**src/rtl/carregador_programa.sv**
```systemverilog
// UART boot loader: receives a word count and big-endian 32-bit words over 8N1 serial,
// writes them to instruction memory and releases the processor reset when done.
module carregador_programa #(
    parameter int unsigned CLKS_POR_BIT = 434,
    parameter int unsigned PALAVRAS     = 64
) (
    input  logic        clock,
    input  logic        reset_n,
    input  logic        rx,
    output logic        mem_we,
    output logic [31:0] mem_endereco,
    output logic [31:0] mem_dado,
    output logic        cpu_reset_n,
    output logic        carregado,
    output logic        erro
);
    localparam int unsigned CW = $clog2(CLKS_POR_BIT + 1);
    localparam int unsigned IW = $clog2(PALAVRAS + 1);
    localparam logic [CW-1:0] MEIO    = CW'(CLKS_POR_BIT / 2 - 1);
    localparam logic [CW-1:0] BIT_FIM = CW'(CLKS_POR_BIT - 1);

    typedef enum logic [1:0] {OCIOSO, INICIO, DADOS, PARADA} rx_estado_t;
    typedef enum logic [1:0] {ESPERA_N, RECEBE, CONCLUIDO, ERRO} ld_estado_t;

    logic          rx_meta, rx_sync;
    rx_estado_t    rx_estado;
    logic [CW-1:0] cnt;
    logic [2:0]    n_bit;
    logic [7:0]    deslocador;
    logic          byte_ok, quadro_erro;

    ld_estado_t    estado;
    logic [7:0]    n_palavras;
    logic [1:0]    n_byte;
    logic [23:0]   palavra;
    logic [IW-1:0] indice;
    logic          fim;

    always_ff @(posedge clock or negedge reset_n) begin
        if (!reset_n) begin
            rx_meta <= 1'b1;
            rx_sync <= 1'b1;
        end else begin
            rx_meta <= rx;
            rx_sync <= rx_meta;
        end
    end

    always_ff @(posedge clock or negedge reset_n) begin
        if (!reset_n) begin
            rx_estado   <= OCIOSO;
            cnt         <= '0;
            n_bit       <= '0;
            deslocador  <= '0;
            byte_ok     <= 1'b0;
            quadro_erro <= 1'b0;
        end else begin
            byte_ok     <= 1'b0;
            quadro_erro <= 1'b0;
            case (rx_estado)
                OCIOSO: begin
                    cnt <= '0;
                    if (!rx_sync) rx_estado <= INICIO;
                end
                INICIO: begin
                    if (cnt == MEIO) begin
                        cnt   <= '0;
                        n_bit <= '0;
                        rx_estado <= rx_sync ? OCIOSO : DADOS;
                    end else begin
                        cnt <= cnt + 1'b1;
                    end
                end
                DADOS: begin
                    if (cnt == BIT_FIM) begin
                        cnt        <= '0;
                        deslocador <= {rx_sync, deslocador[7:1]};
                        if (n_bit == 3'd7) rx_estado <= PARADA;
                        else               n_bit     <= n_bit + 1'b1;
                    end else begin
                        cnt <= cnt + 1'b1;
                    end
                end
                PARADA: begin
                    if (cnt == BIT_FIM) begin
                        cnt         <= '0;
                        byte_ok     <= rx_sync;
                        quadro_erro <= !rx_sync;
                        rx_estado   <= OCIOSO;
                    end else begin
                        cnt <= cnt + 1'b1;
                    end
                end
                default: rx_estado <= OCIOSO;
            endcase
        end
    end

    always_ff @(posedge clock or negedge reset_n) begin
        if (!reset_n) begin
            estado       <= ESPERA_N;
            n_palavras   <= '0;
            n_byte       <= '0;
            palavra      <= '0;
            indice       <= '0;
            fim          <= 1'b0;
            mem_we       <= 1'b0;
            mem_endereco <= '0;
            mem_dado     <= '0;
            cpu_reset_n  <= 1'b0;
            carregado    <= 1'b0;
            erro         <= 1'b0;
        end else begin
            mem_we <= 1'b0;
            case (estado)
                ESPERA_N: begin
                    if (quadro_erro) begin
                        estado <= ERRO;
                        erro   <= 1'b1;
                    end else if (byte_ok) begin
                        if (byte_ok && (byte_dado_zero() || {24'b0, deslocador} > 32'(PALAVRAS))) begin
                            estado <= ERRO;
                            erro   <= 1'b1;
                        end else begin
                            n_palavras <= deslocador;
                            n_byte     <= '0;
                            estado     <= RECEBE;
                        end
                    end
                end
                RECEBE: begin
                    // fim delays CONCLUIDO by one cycle so the last write strobe precedes it
                    if (fim) begin
                        fim         <= 1'b0;
                        estado      <= CONCLUIDO;
                        carregado   <= 1'b1;
                        cpu_reset_n <= 1'b1;
                    end else if (quadro_erro) begin
                        estado <= ERRO;
                        erro   <= 1'b1;
                    end else if (byte_ok) begin
                        if (n_byte == 2'd3) begin
                            mem_we       <= 1'b1;
                            mem_dado     <= {palavra, deslocador};
                            mem_endereco <= 32'({indice, 2'b00});
                            indice       <= indice + 1'b1;
                            fim          <= (32'(indice) + 32'd1 == {24'b0, n_palavras});
                        end else begin
                            palavra <= {palavra[15:0], deslocador};
                        end
                        n_byte <= n_byte + 1'b1;
                    end
                end
                CONCLUIDO: begin
                    carregado   <= 1'b1;
                    cpu_reset_n <= 1'b1;
                end
                ERRO: begin
                    erro        <= 1'b1;
                    carregado   <= 1'b0;
                    cpu_reset_n <= 1'b0;
                end
                default: estado <= ERRO;
            endcase
        end
    end

    function automatic logic byte_dado_zero();
        return deslocador == 8'h00;
    endfunction
endmodule

```
**config.mk**
```make
export PLATFORM = asap7
export DESIGN_NAME = carregador_programa
export DESIGN_NICKNAME = d
export VERILOG_FILES = /design/src/rtl/carregador_programa.sv
export SDC_FILE = /design/constraint.sdc
export NUM_CORES = 1
export LEC_CHECK = 0
export BUFFER_PORTS_ARGS = -buffer_cell BUFx3_ASAP7_75t_R
export CORE_AREA = 3 3 14.8 15
export CORNER = TC
export CTS_CLUSTER_DIAMETER = 40
export DETAILED_ROUTE_END_ITERATION = 6
export DIE_AREA = 0 0 17.8 18
export PLACE_DENSITY = 0.8
export SYNTH_ARGS = -nofsm -noshare
export SYNTH_HDL_FRONTEND = slang
export SYNTH_SLANG_ARGS = --single-unit
```
**constraint.sdc**
```tcl
# times in ps, capacitances in fF
create_clock -name clock -period 330 [get_ports clock]
set_input_delay 16.5 -clock clock [delete_from_list [all_inputs] [get_ports clock]]
set_output_delay 16.5 -clock clock [all_outputs]
set_load 10 [all_outputs]
```
==> metrics, run 1 <==
Seq cells post-synth between 100 and 150; Core ar. 137 um^2; worst slack at placement about 15 ps; sequential-to-total area share from yosys stat 53.4%; Power per Cell Area 5120 mW/mm^2; starting density of the core 58.2%; Synth Cell Area 79.5 um^2; latest clock arrival within the worst-skew pair 69 ps; slowest stage cell, crit path DFFASRHQNx1; gr ovfl total 0; final period demand of the worst path 311 ps; fmax roughly 3200 MHz; syn_area_per_cell 0.154 um^2; CTS tree done; Max-Cap Viols 0; die height 18 um; RSZ-0062 raised after global routing false; Inserted Clock Buffers 9; arrival time worst endpoint 362 ps; Root Driver BUFx4; Synth top area share 53.4%; synthesis-to-finish area growth 16.0%; Final Cycle Share between 90% and 100%; critical path fanouts, max 25; status finished clean; final setup TNS 0 ps; final wirelength 1410 um; clock-pin slew of the registers on the worst-case setup and hold paths about 32 ps; Final Hold Fails 0; Leak Pwr 78.8 nW; YS warnings 1; average wire per standard cell 1.81 um; share of cells above drive strength 1 30.6%; Vias per Instance 6.23; GPL Wtd Cong about 0.53; antenna-violating nets left 0; skew final 5.42 ps; vias just under 5000; Initial DRC Count 144; total global-route track usage 5.40%; Final Worst Setup Slack 19.4 ps; FP Rows 43; die area between 300 and 400 um^2; dpl hpwl 1060 um; final core utilization 67.5%; Port Buf Inserts 45; Chip Width 17.8 um; Final Max Slew Viols 0; Synth area leaders DFFASRHQNx1 53%, AOI21x1 5.9%, NAND2x1 5.7%; Worst slew margin 43.6%; vias in the first global route 4459; first-pass GRT wire length between 2000 and 2500 um; largest net degree at the start of global routing 56; startpoint types flip-flop; ANT cells 0; fin area slightly above 90 um^2; area leader, netlist DFFASRHQNx1; TritonRoute pass-1 iters 3; cells after synthesis 518; CTS max path bufs 2; Crit path largest cell delay 72 ps; I/O Pins ~70; WP data required ~380 ps; final setup fails 0; endpoint class of the critical path flip-flop; Max VDD drop around 3.0 mV; dpl cell area 89.8 um^2; clk sinks around 110; HP Class input pin to async pin; DRC violations left 0; critical path class flip-flop to flip-flop; H-tree level count 3; fin nets 693; Least-Margin Pin Slew 180 ps; cells along the critical path AOI21x1, OR4x1, OR3x2, INVx4, BUFx6f, OA21x2; Netlist cell types 33
-- synthesized netlist by cell type (all sizes together) --
cell	count
DFFASRHQN	112
NAND2	52
NOR2	7
OA211	3
OR5	3
AO31	1
AND5	2
OR2	4
AOI21	40
XNOR2	13
XOR2	6
INV	61
OA21	44
NAND3	3
TIELO	1
TIEHI	1
AND3	16
AND4	3
OR4	6
OR3	18
AO21	11
AO32	2
AOI22	1
AND2	45
AOI211	2
OAI22	2
OAI21	6
BUF	53
-- what timing repair did --
action / CTS / global route
gates resized for setup: 0 / 1
setup buffers: 0 / 0
endpoints found under the setup margin: 0 / 12
endpoints found under the hold margin: 43 / 0
hold buffers: 9 / 0
-- metrics by stage --
stage | instances | total power [mW] | hold slack [ps]
floorplan | 653 | 0.260 | -10.2
global placement | 756 | 0.264 | 20.6
detailed placement | 756 | 0.264 | 20.7
CTS | 781 | 0.473 | 7.42
global route | 781 | 0.489 | 7.73
finish | 781 | 0.472 | 10.6
-- cells in the final DEF, fill, tap and decap left out --
master / instances
OR3x2: 1
AO21x1: 11
OAI21x1: 6
AOI211x1: 2
NAND2x1: 52
BUFx3: 67
OR4x1: 6
DFFASRHQNx1: 112
OR5x1: 3
OAI22x1: 2
XOR2x2: 6
OR3x1: 17
BUFx4: 9
TIEHIx1: 112
OA211x2: 3
BUFx10: 1
NOR2x1: 7
INVx4: 2
XNOR2x2: 13
AND2x2: 45
OA21x2: 44
INVx5: 3
AOI22x1: 1
AOI21x1: 40
AND3x1: 16
TIELOx1: 25
AND4x1: 3
AO31x2: 1
AND5x1: 2
INVx1: 60
INVx3: 1
BUFx2: 9
BUFx6f: 3
OR2x2: 4
INVx8: 1
NAND3x1: 3
AO32x1: 2
-- registers in the layout, summed over array words and instances (netlist names), 2 cells and up --
signal and cells:
cnt 9, rx_estado 2, mem_dado 32, deslocador 8, estado 2, palavra 24, n_byte 2, n_palavras 8
n_bit 3, mem_endereco 7, indice 7
-- report_power, final --
group | leakage, nW | switching [mW] | internal (mW)
combinational | 60.7 | 0.0374 | 0.00276
sequential | 16.0 | 0.000184 | 0.219
clock | 2.15 | 0.139 | 0.0738
total | 78.8 | 0.177 | 0.295
-- logic make-up (layout without fill, tap and decap cells) --
group / after synthesis / count (layout) / share of synthesized area [%]
AND/OR/NAND/NOR: 159 / 159 / 18.1
XOR/XNOR: 19 / 19 / 3.83
other: 2 / 137 / 0.110
buffers and inverters: 114 / 156 / 8.96
flip-flops: 112 / 112 / 53.4
AO/OA/AOI/OAI: 112 / 112 / 15.6
-- area by class of cell --
cell class / count / area (um^2)
tie cells: 137 / 5.99
clock buffers: 10 / 1.12
inverters: 61 / 2.71
flip-flops and latches: 112 / 42.5
well taps: 86 / 2.51
repair buffers: 79 / 6.95
fillers: 708 / 44.4
clock inverters: 6 / 0.612
multi-input cells: 290 / 29.9
-- critical path: cells and delay by family (launching register included) --
| kind | cells | cell delay (ps) |
|---|---|---|
| simple gates | 2 | 99 |
| buf+inv | 2 | 67 |
| compound gates | 2 | 48 |
| flops | 1 | 72 |
-- worst paths after layout --
| path | from | endpoint | slack, ps | cells after the start |
|---|---|---|---|---|
| max reg2reg | estado[0]$_DFFE_PN0P_ | mem_dado[15]$_DFFE_PN0P_ | 19 | 6 |
| min reg2reg | rx_meta$_DFF_PN1_ | rx_sync$_DFF_PN1_ | 46 | 1 |
| min | reset_n | rx_sync$_DFF_PN1_ | 11 | 5 |
| max | estado[0]$_DFFE_PN0P_ | mem_dado[15]$_DFFE_PN0P_ | 19 | 6 |
| min in group clock | rx | rx_meta$_DFF_PN1_ | 11 | 5 |
| max in group asynchronous | reset_n | rx_estado[1]$_DFFE_PN0P_ | 236 | 5 |
-- layer usage --
| layer | GRT usage (%) | routed length, um | share of wire (%) | up-vias |
|---|---|---|---|---|
| M4 | 1.15 | 108 | 7.6 | 55 |
| M6 | 0 | 0 | 0 | 0 |
| M2 | 11.9 | 515 | 36 | 2716 |
| M7 | 0 | 0 | 0 | - |
| M1 | - | - | - | 1843 |
| M3 | 11.2 | 727 | 51 | 251 |
| M5 | 1.95 | 63 | 4.5 | 0 |
Note: power is estimated with default switching activity, not from simulation.
==> inputs of run 2 (changes only) <==
- CORE_AREA: 3 3 14.8 15 -> 3 3 14.7 14.9
- DIE_AREA: 0 0 17.8 18 -> 0 0 17.7 17.9
- GPL_TIMING_DRIVEN: unset -> 0
- PLACE_DENSITY: 0.8 -> 0.81
- clock period: 330 -> 360 ps (I/O delays scaled with it)
==> run 2 against run 1 <==
Die area decreased by 1.1%; clock skew fell by 0.27 ps; final area is 2.8% higher; worst setup slack improved by 8.7 ps; critical path type unchanged.
==> metrics, run 2 (synthesis results as in run 1) <==
vias 4960 (+2.0%); DRC violations left 0 (unchanged); r2r setup slk 28 ps (+9 ps); antenna-violating nets left 0 (unchanged); TritonRoute pass-1 iters 2 (-1); Core ar. 135 um^2 (-0.92%); starting density of the core 58.7% (+0.54 points); Overall Power 0.434 mW (-8.1%); Layout Cells excl Fill 810 (+3.7%); dpl hpwl 1110 um (+4.7%); ANT cells 0 (unchanged); CTS max path bufs 2 (unchanged); gr ovfl total 0 (unchanged); critical path fanouts, max 10 (-60%); Final Cycle Share 92.2% (-1.9 points); status finished clean; HP Class input pin to async pin; commonest cells after routing, fill and taps aside 112 x DFFASRHQNx1, 112 x TIEHIx1, 60 x INVx1; FP Rows 43 (unchanged); endpoint class of the critical path flip-flop; Largest regs mem_dado (32), palavra (24), cnt (9); final period demand of the worst path 332 ps (+21.3 ps); total global-route track usage 5.49% (+0.091 points); WP data required 411 ps (+29 ps); Final Max Slew Viols 0 (unchanged); max FFs per register 32 (unchanged); Hold WS 4.50 ps (-6.14 ps); Inserted Clock Buffers 9 (unchanged); Initial DRC Count 91 (-37%); synthesis-to-finish area growth 19.2%; clk sinks 112 (unchanged); Root Driver BUFx4; latest clock arrival within the worst-skew pair 67 ps (-2 ps); GPL Wtd Cong 0.540 (+1.4%); largest net degree at the start of global routing 45 (-20%); Leak Pwr 83.3 nW (+5.7%); CTS tree done; R2R Path Start estado[1]$_DFFE_PN0P_; Worst Setup EP mem_dado[7]$_DFFE_PN0P_; critical path class flip-flop to flip-flop; Crit. Startpoint estado[1]$_DFFE_PN0P_; Least-Margin Pin Slew 190 ps (+9.98 ps); Vias per Instance 6.12 (-1.7%); startpoint types flip-flop; first-pass GRT wire length 2310 um (+2.4%); dpl cell area 92.5 um^2 (+3.0%); Inst Count DP 786 (+4.0%); Top Layer Used M5; final setup TNS 0 ps (unchanged); fin area 94.8 um^2 (+2.8%); Final Hold Fails 0 (unchanged); Power per Cell Area 4580 mW/mm^2 (-11%); arrival time worst endpoint 383 ps (+20 ps); cts hold-fix bufs 8 (-1); Max VDD drop 3.15 mV (+5.0%); clock-pin slew of the registers on the worst-case setup and hold paths 29 ps (-2 ps); RR Endpoint mem_dado[7]$_DFFE_PN0P_; average wire per standard cell 1.76 um (-3.0%); Filler cells 675 (-4.7%); Post-CTS Resized 0 (unchanged); Post-CTS Setup Repair Bufs 0 (unchanged); RSZ-0062 raised after global routing false; Worst slew margin 40.5% (-3.1 points); Biggest register mem_dado; Chip Width 17.7 um (-0.56%); Port Buf Inserts 45 (unchanged); final setup fails 0 (unchanged); I/O Pins 71 (unchanged); fin nets 722 (+4.2%); die area 317 um^2 (-1.1%); worst-case reg-to-reg path depth 7 (+1); fmax 3010 MHz (-6.4%); vias in the first global route 4661 (+4.5%); M3 wire length 741 um (+1.9%); M2 WL 513 um (-0.39%); M4 WL post-DR 115 um (+6.5%); share of cells above drive strength 1 33.3% (+2.6 points); skew final 5.14 ps (-0.275 ps); final wirelength 1420 um (+0.57%); H-tree level count 3 (unchanged); die height 17.9 um (-0.56%); Max-Cap Viols 0 (unchanged)
[run 2: cell count changes in the layout (fill, tap and decap cells not counted), sizes merged]
cell / change
INV: -2
BUF: +31
[run 2: layout make-up]
class / instances / area (um^2) / share of cell area, %
Sequential cell: 112 / 42.5 / 44.8
Multi-Input combinational cell: 290 / 29.9 / 31.5
Tie cell: 137 / 5.99 / 6.32
Timing Repair Buffer: 55 / 5.16 / 5.44
Buffer: 53 / 4.42 / 4.66
Inverter: 61 / 2.71 / 2.86
Tap cell: 86 / 2.51 / 2.64
Clock buffer: 12 / 1.37 / 1.45
Clock inverter: 4 / 0.321 / 0.338
[run 2: metal layers]
layer,GRT usage (%),up-vias
M3,11.5,239
M5,1.73,0
M7,0,-
M6,0,0
M4,1.65,51
M1,-,1901
M2,11.8,2769
[run 2: metrics by stage]
step | utilization [%] | setup WS (ps)
finish | 70.0 | 28.1
global route | 70.0 | 17.1
CTS | 70.0 | 29.1
detailed placement | 68.3 | 36.0
global placement | 67.9 | 39.8
floorplan | - | 56.6
[run 2: worst min path at each step]
stage                        from                      end  slack [ps]
after floorplan           reset_n        rx_meta$_DFF_PN1_          -9
after global placement         rx        rx_meta$_DFF_PN1_          22
after detailed placement       rx        rx_meta$_DFF_PN1_          22
after CTS                 reset_n    indice[4]$_DFFE_PN0P_           4
after global routing      reset_n  palavra[22]$_DFFE_PN0P_           2
final                     reset_n    indice[4]$_DFFE_PN0P_           4
[run 2: report_power, final]
group          switching [mW]  leakage (nW)  internal [mW]
logic                  0.0353          65.3        0.00759
registers            0.000180          16.0          0.201
clock network           0.116          2.05         0.0742
[run 2: worst max-delay path, cell delays in order (launching register included)]
cell,delay [ps]
DFFASRHQNx1,81
INVx1,35
OR4x1,57
OR3x1,34
BUFx3,28
INVx4,19
BUFx3,30
OA21x2,27
==> inputs of run 3 (changes only) <==
- BUFFER_PORTS_ARGS: -buffer_cell BUFx3_ASAP7_75t_R -> unset
- DONT_BUFFER_PORTS: unset -> 1
- PLACE_DENSITY: 0.81 -> 0.77
- clock period: 360 -> 423 ps (I/O delays scaled with it)
==> run 3 against run 2 <==
Register-to-register slack improved by 64 ps; via count fell by 3.4%; combinational power fell by 18%; die area did not move; worst setup slack improved by 64 ps; largest cell class unchanged; highest routed layer unchanged.
==> metrics, run 3 (synthesis results as in run 1) <==
status finished clean; Core ar. 135 um^2 (unchanged); die area 317 um^2 (unchanged); dpl hpwl 1030 um (-6.9%); gr ovfl total 0 (unchanged); worst-case reg-to-reg path depth 7 (unchanged); worst slack at placement 101 ps (+65.3 ps); Vias per Instance 6.26 (+2.2%); ANT cells 0 (unchanged); GPL Wtd Cong 0.529 (-2.1%); final wirelength 1380 um (-2.7%); Largest regs mem_dado (32), palavra (24), cnt (9); r2r setup slk 92 ps (+64 ps); CTS tree done; startpoint types flip-flop; Max-Cap Viols 0 (unchanged); largest net degree at the start of global routing 111 (+150%); WP data required 473 ps (+62 ps); share of cells above drive strength 1 29.0% (-4.3 points); Final Max Slew Viols 0 (unchanged); synthesis-to-finish area growth 14.4%; fin nets 678 (-6.1%); TritonRoute pass-1 iters 4 (+2); Least-Margin Pin Slew 189 ps (-1.78 ps); clock-pin slew of the registers on the worst-case setup and hold paths 30 ps (about the same); die height 17.9 um (unchanged); starting density of the core 58.7% (unchanged); Chip Width 17.7 um (unchanged); cells along the critical path INVx1, OR4x1, OR3x1, BUFx3, INVx4, BUFx3, OA21x2; final period demand of the worst path 331 ps (-0.737 ps); Power per Cell Area 4310 mW/mm^2 (-5.8%); RR Endpoint mem_dado[11]$_DFFE_PN0P_; cts hold-fix bufs 11 (+3); total global-route track usage 5.29% (-0.20 points); Final Hold Fails 0 (unchanged); latest clock arrival within the worst-skew pair 68 ps (about the same); critical path class flip-flop to flip-flop; CTS max path bufs 2 (unchanged); critical path fanouts, max 10 (unchanged); clk sinks 112 (unchanged); M2 WL 495 um (-3.5%); M4 WL post-DR 159 um (+38%); commonest cells after routing, fill and taps aside 112 x DFFASRHQNx1, 112 x TIEHIx1, 60 x INVx1; dpl cell area 88.0 um^2 (-4.9%); max FFs per register 32 (unchanged); endpoint class of the critical path flip-flop; HP Class input pin to async pin; FP Rows 43 (unchanged); Filler cells 686 (+1.6%); Final Cycle Share 78.3% (-14 points); Crit path largest cell delay 80 ps (about the same); average wire per standard cell 1.81 um (+2.8%); Worst slew margin 41.0% (+0.56 points); Worst Setup EP mem_dado[11]$_DFFE_PN0P_; final setup fails 0 (unchanged); Final Worst Setup Slack 91.9 ps (+63.7 ps); Root Driver BUFx4; R2R Path Start estado[1]$_DFFE_PN0P_; vias in the first global route 4237 (-9.1%); vias 4792 (-3.4%); antenna-violating nets left 0 (unchanged); Crit path top cell by count BUFx3; Biggest register mem_dado; skew final 5.15 ps (+0.00450 ps); Post-CTS Setup Repair Bufs 0 (unchanged); DRC violations left 0 (unchanged); arrival time worst endpoint 382 ps (about the same); Inserted Clock Buffers 9 (unchanged); fmax 3020 MHz (+0.22%); slowest stage cell, crit path DFFASRHQNx1; Initial DRC Count 118 (+30%); first-pass GRT wire length 2200 um (-5.0%); Port Buf Inserts 0 (-100%); final setup TNS 0 ps (unchanged); H-tree level count 3 (unchanged); Overall Power 0.392 mW (-9.6%); Leak Pwr 74.7 nW (-10%); M3 wire length 674 um (-9.0%); fin area 91.0 um^2 (-4.0%); I/O Pins 71 (unchanged); RSZ-0062 raised after global routing false; Max VDD drop 2.10 mV (-33%); Crit. Startpoint estado[1]$_DFFE_PN0P_
## run 3: critical path: cells and delay by family, from the launching register on
kind	cells	cell delay, ps
AND/OR/NAND/NOR	2	90
AO/OA/AOI/OAI	1	26
buffers and inverters	4	111
flip-flops	1	80
## run 3: how the worst min path moves through the flow
| stage | from | end |
|---|---|---|
| after floorplan | reset_n | rx_meta$_DFF_PN1_ |
| after global placement | reset_n | mem_endereco[5]$_DFFE_PN0P_ |
| after detailed placement | reset_n | mem_endereco[7]$_DFFE_PN0P_ |
| after CTS | reset_n | rx_meta$_DFF_PN1_ |
| after global routing | reset_n | rx_meta$_DFF_PN1_ |
| final | reset_n | rx_meta$_DFF_PN1_ |
## run 3: where the power goes
part / switching [mW] / total (mW) / internal (mW)
clock network: 0.0997 / 0.186 / 0.0866
registers: 0.000153 / 0.171 / 0.171
logic: 0.0297 / 0.0351 / 0.00538
## run 3: final cells by class
class	count	area (um^2)	share of cell area (%)
Sequential cell	112	42.5	46.6
Clock buffer	14	1.88	2.07
Tap cell	86	2.51	2.75
Clock inverter	2	0.190	0.208
Multi-Input combinational cell	290	29.9	32.8
Buffer	53	4.42	4.85
Inverter	61	2.71	2.98
Tie cell	137	5.99	6.58
Timing Repair Buffer	11	1.01	1.11
## run 3: metrics by stage
step / util, % / hold slack (ps) / cells
after global routing: 67.2 / 12.7 / 766
final: 67.2 / 13.9 / 766
after global placement: 65.0 / 5.10 / 739
after detailed placement: 65.0 / 4.46 / 739
after CTS: 67.2 / 11.3 / 766
after floorplan: - / -5.52 / 653
## run 3: metal layers
layer / vias up / share of wire [%] / GRT usage (%)
M1: 1813 / - / -
M4: 52 / 11 / 2.44
M2: 2672 / 36 / 11.4
M3: 255 / 49 / 10.3
M7: - / 0 / 0
M5: 0 / 3.8 / 1.78
M6: 0 / 0 / 0
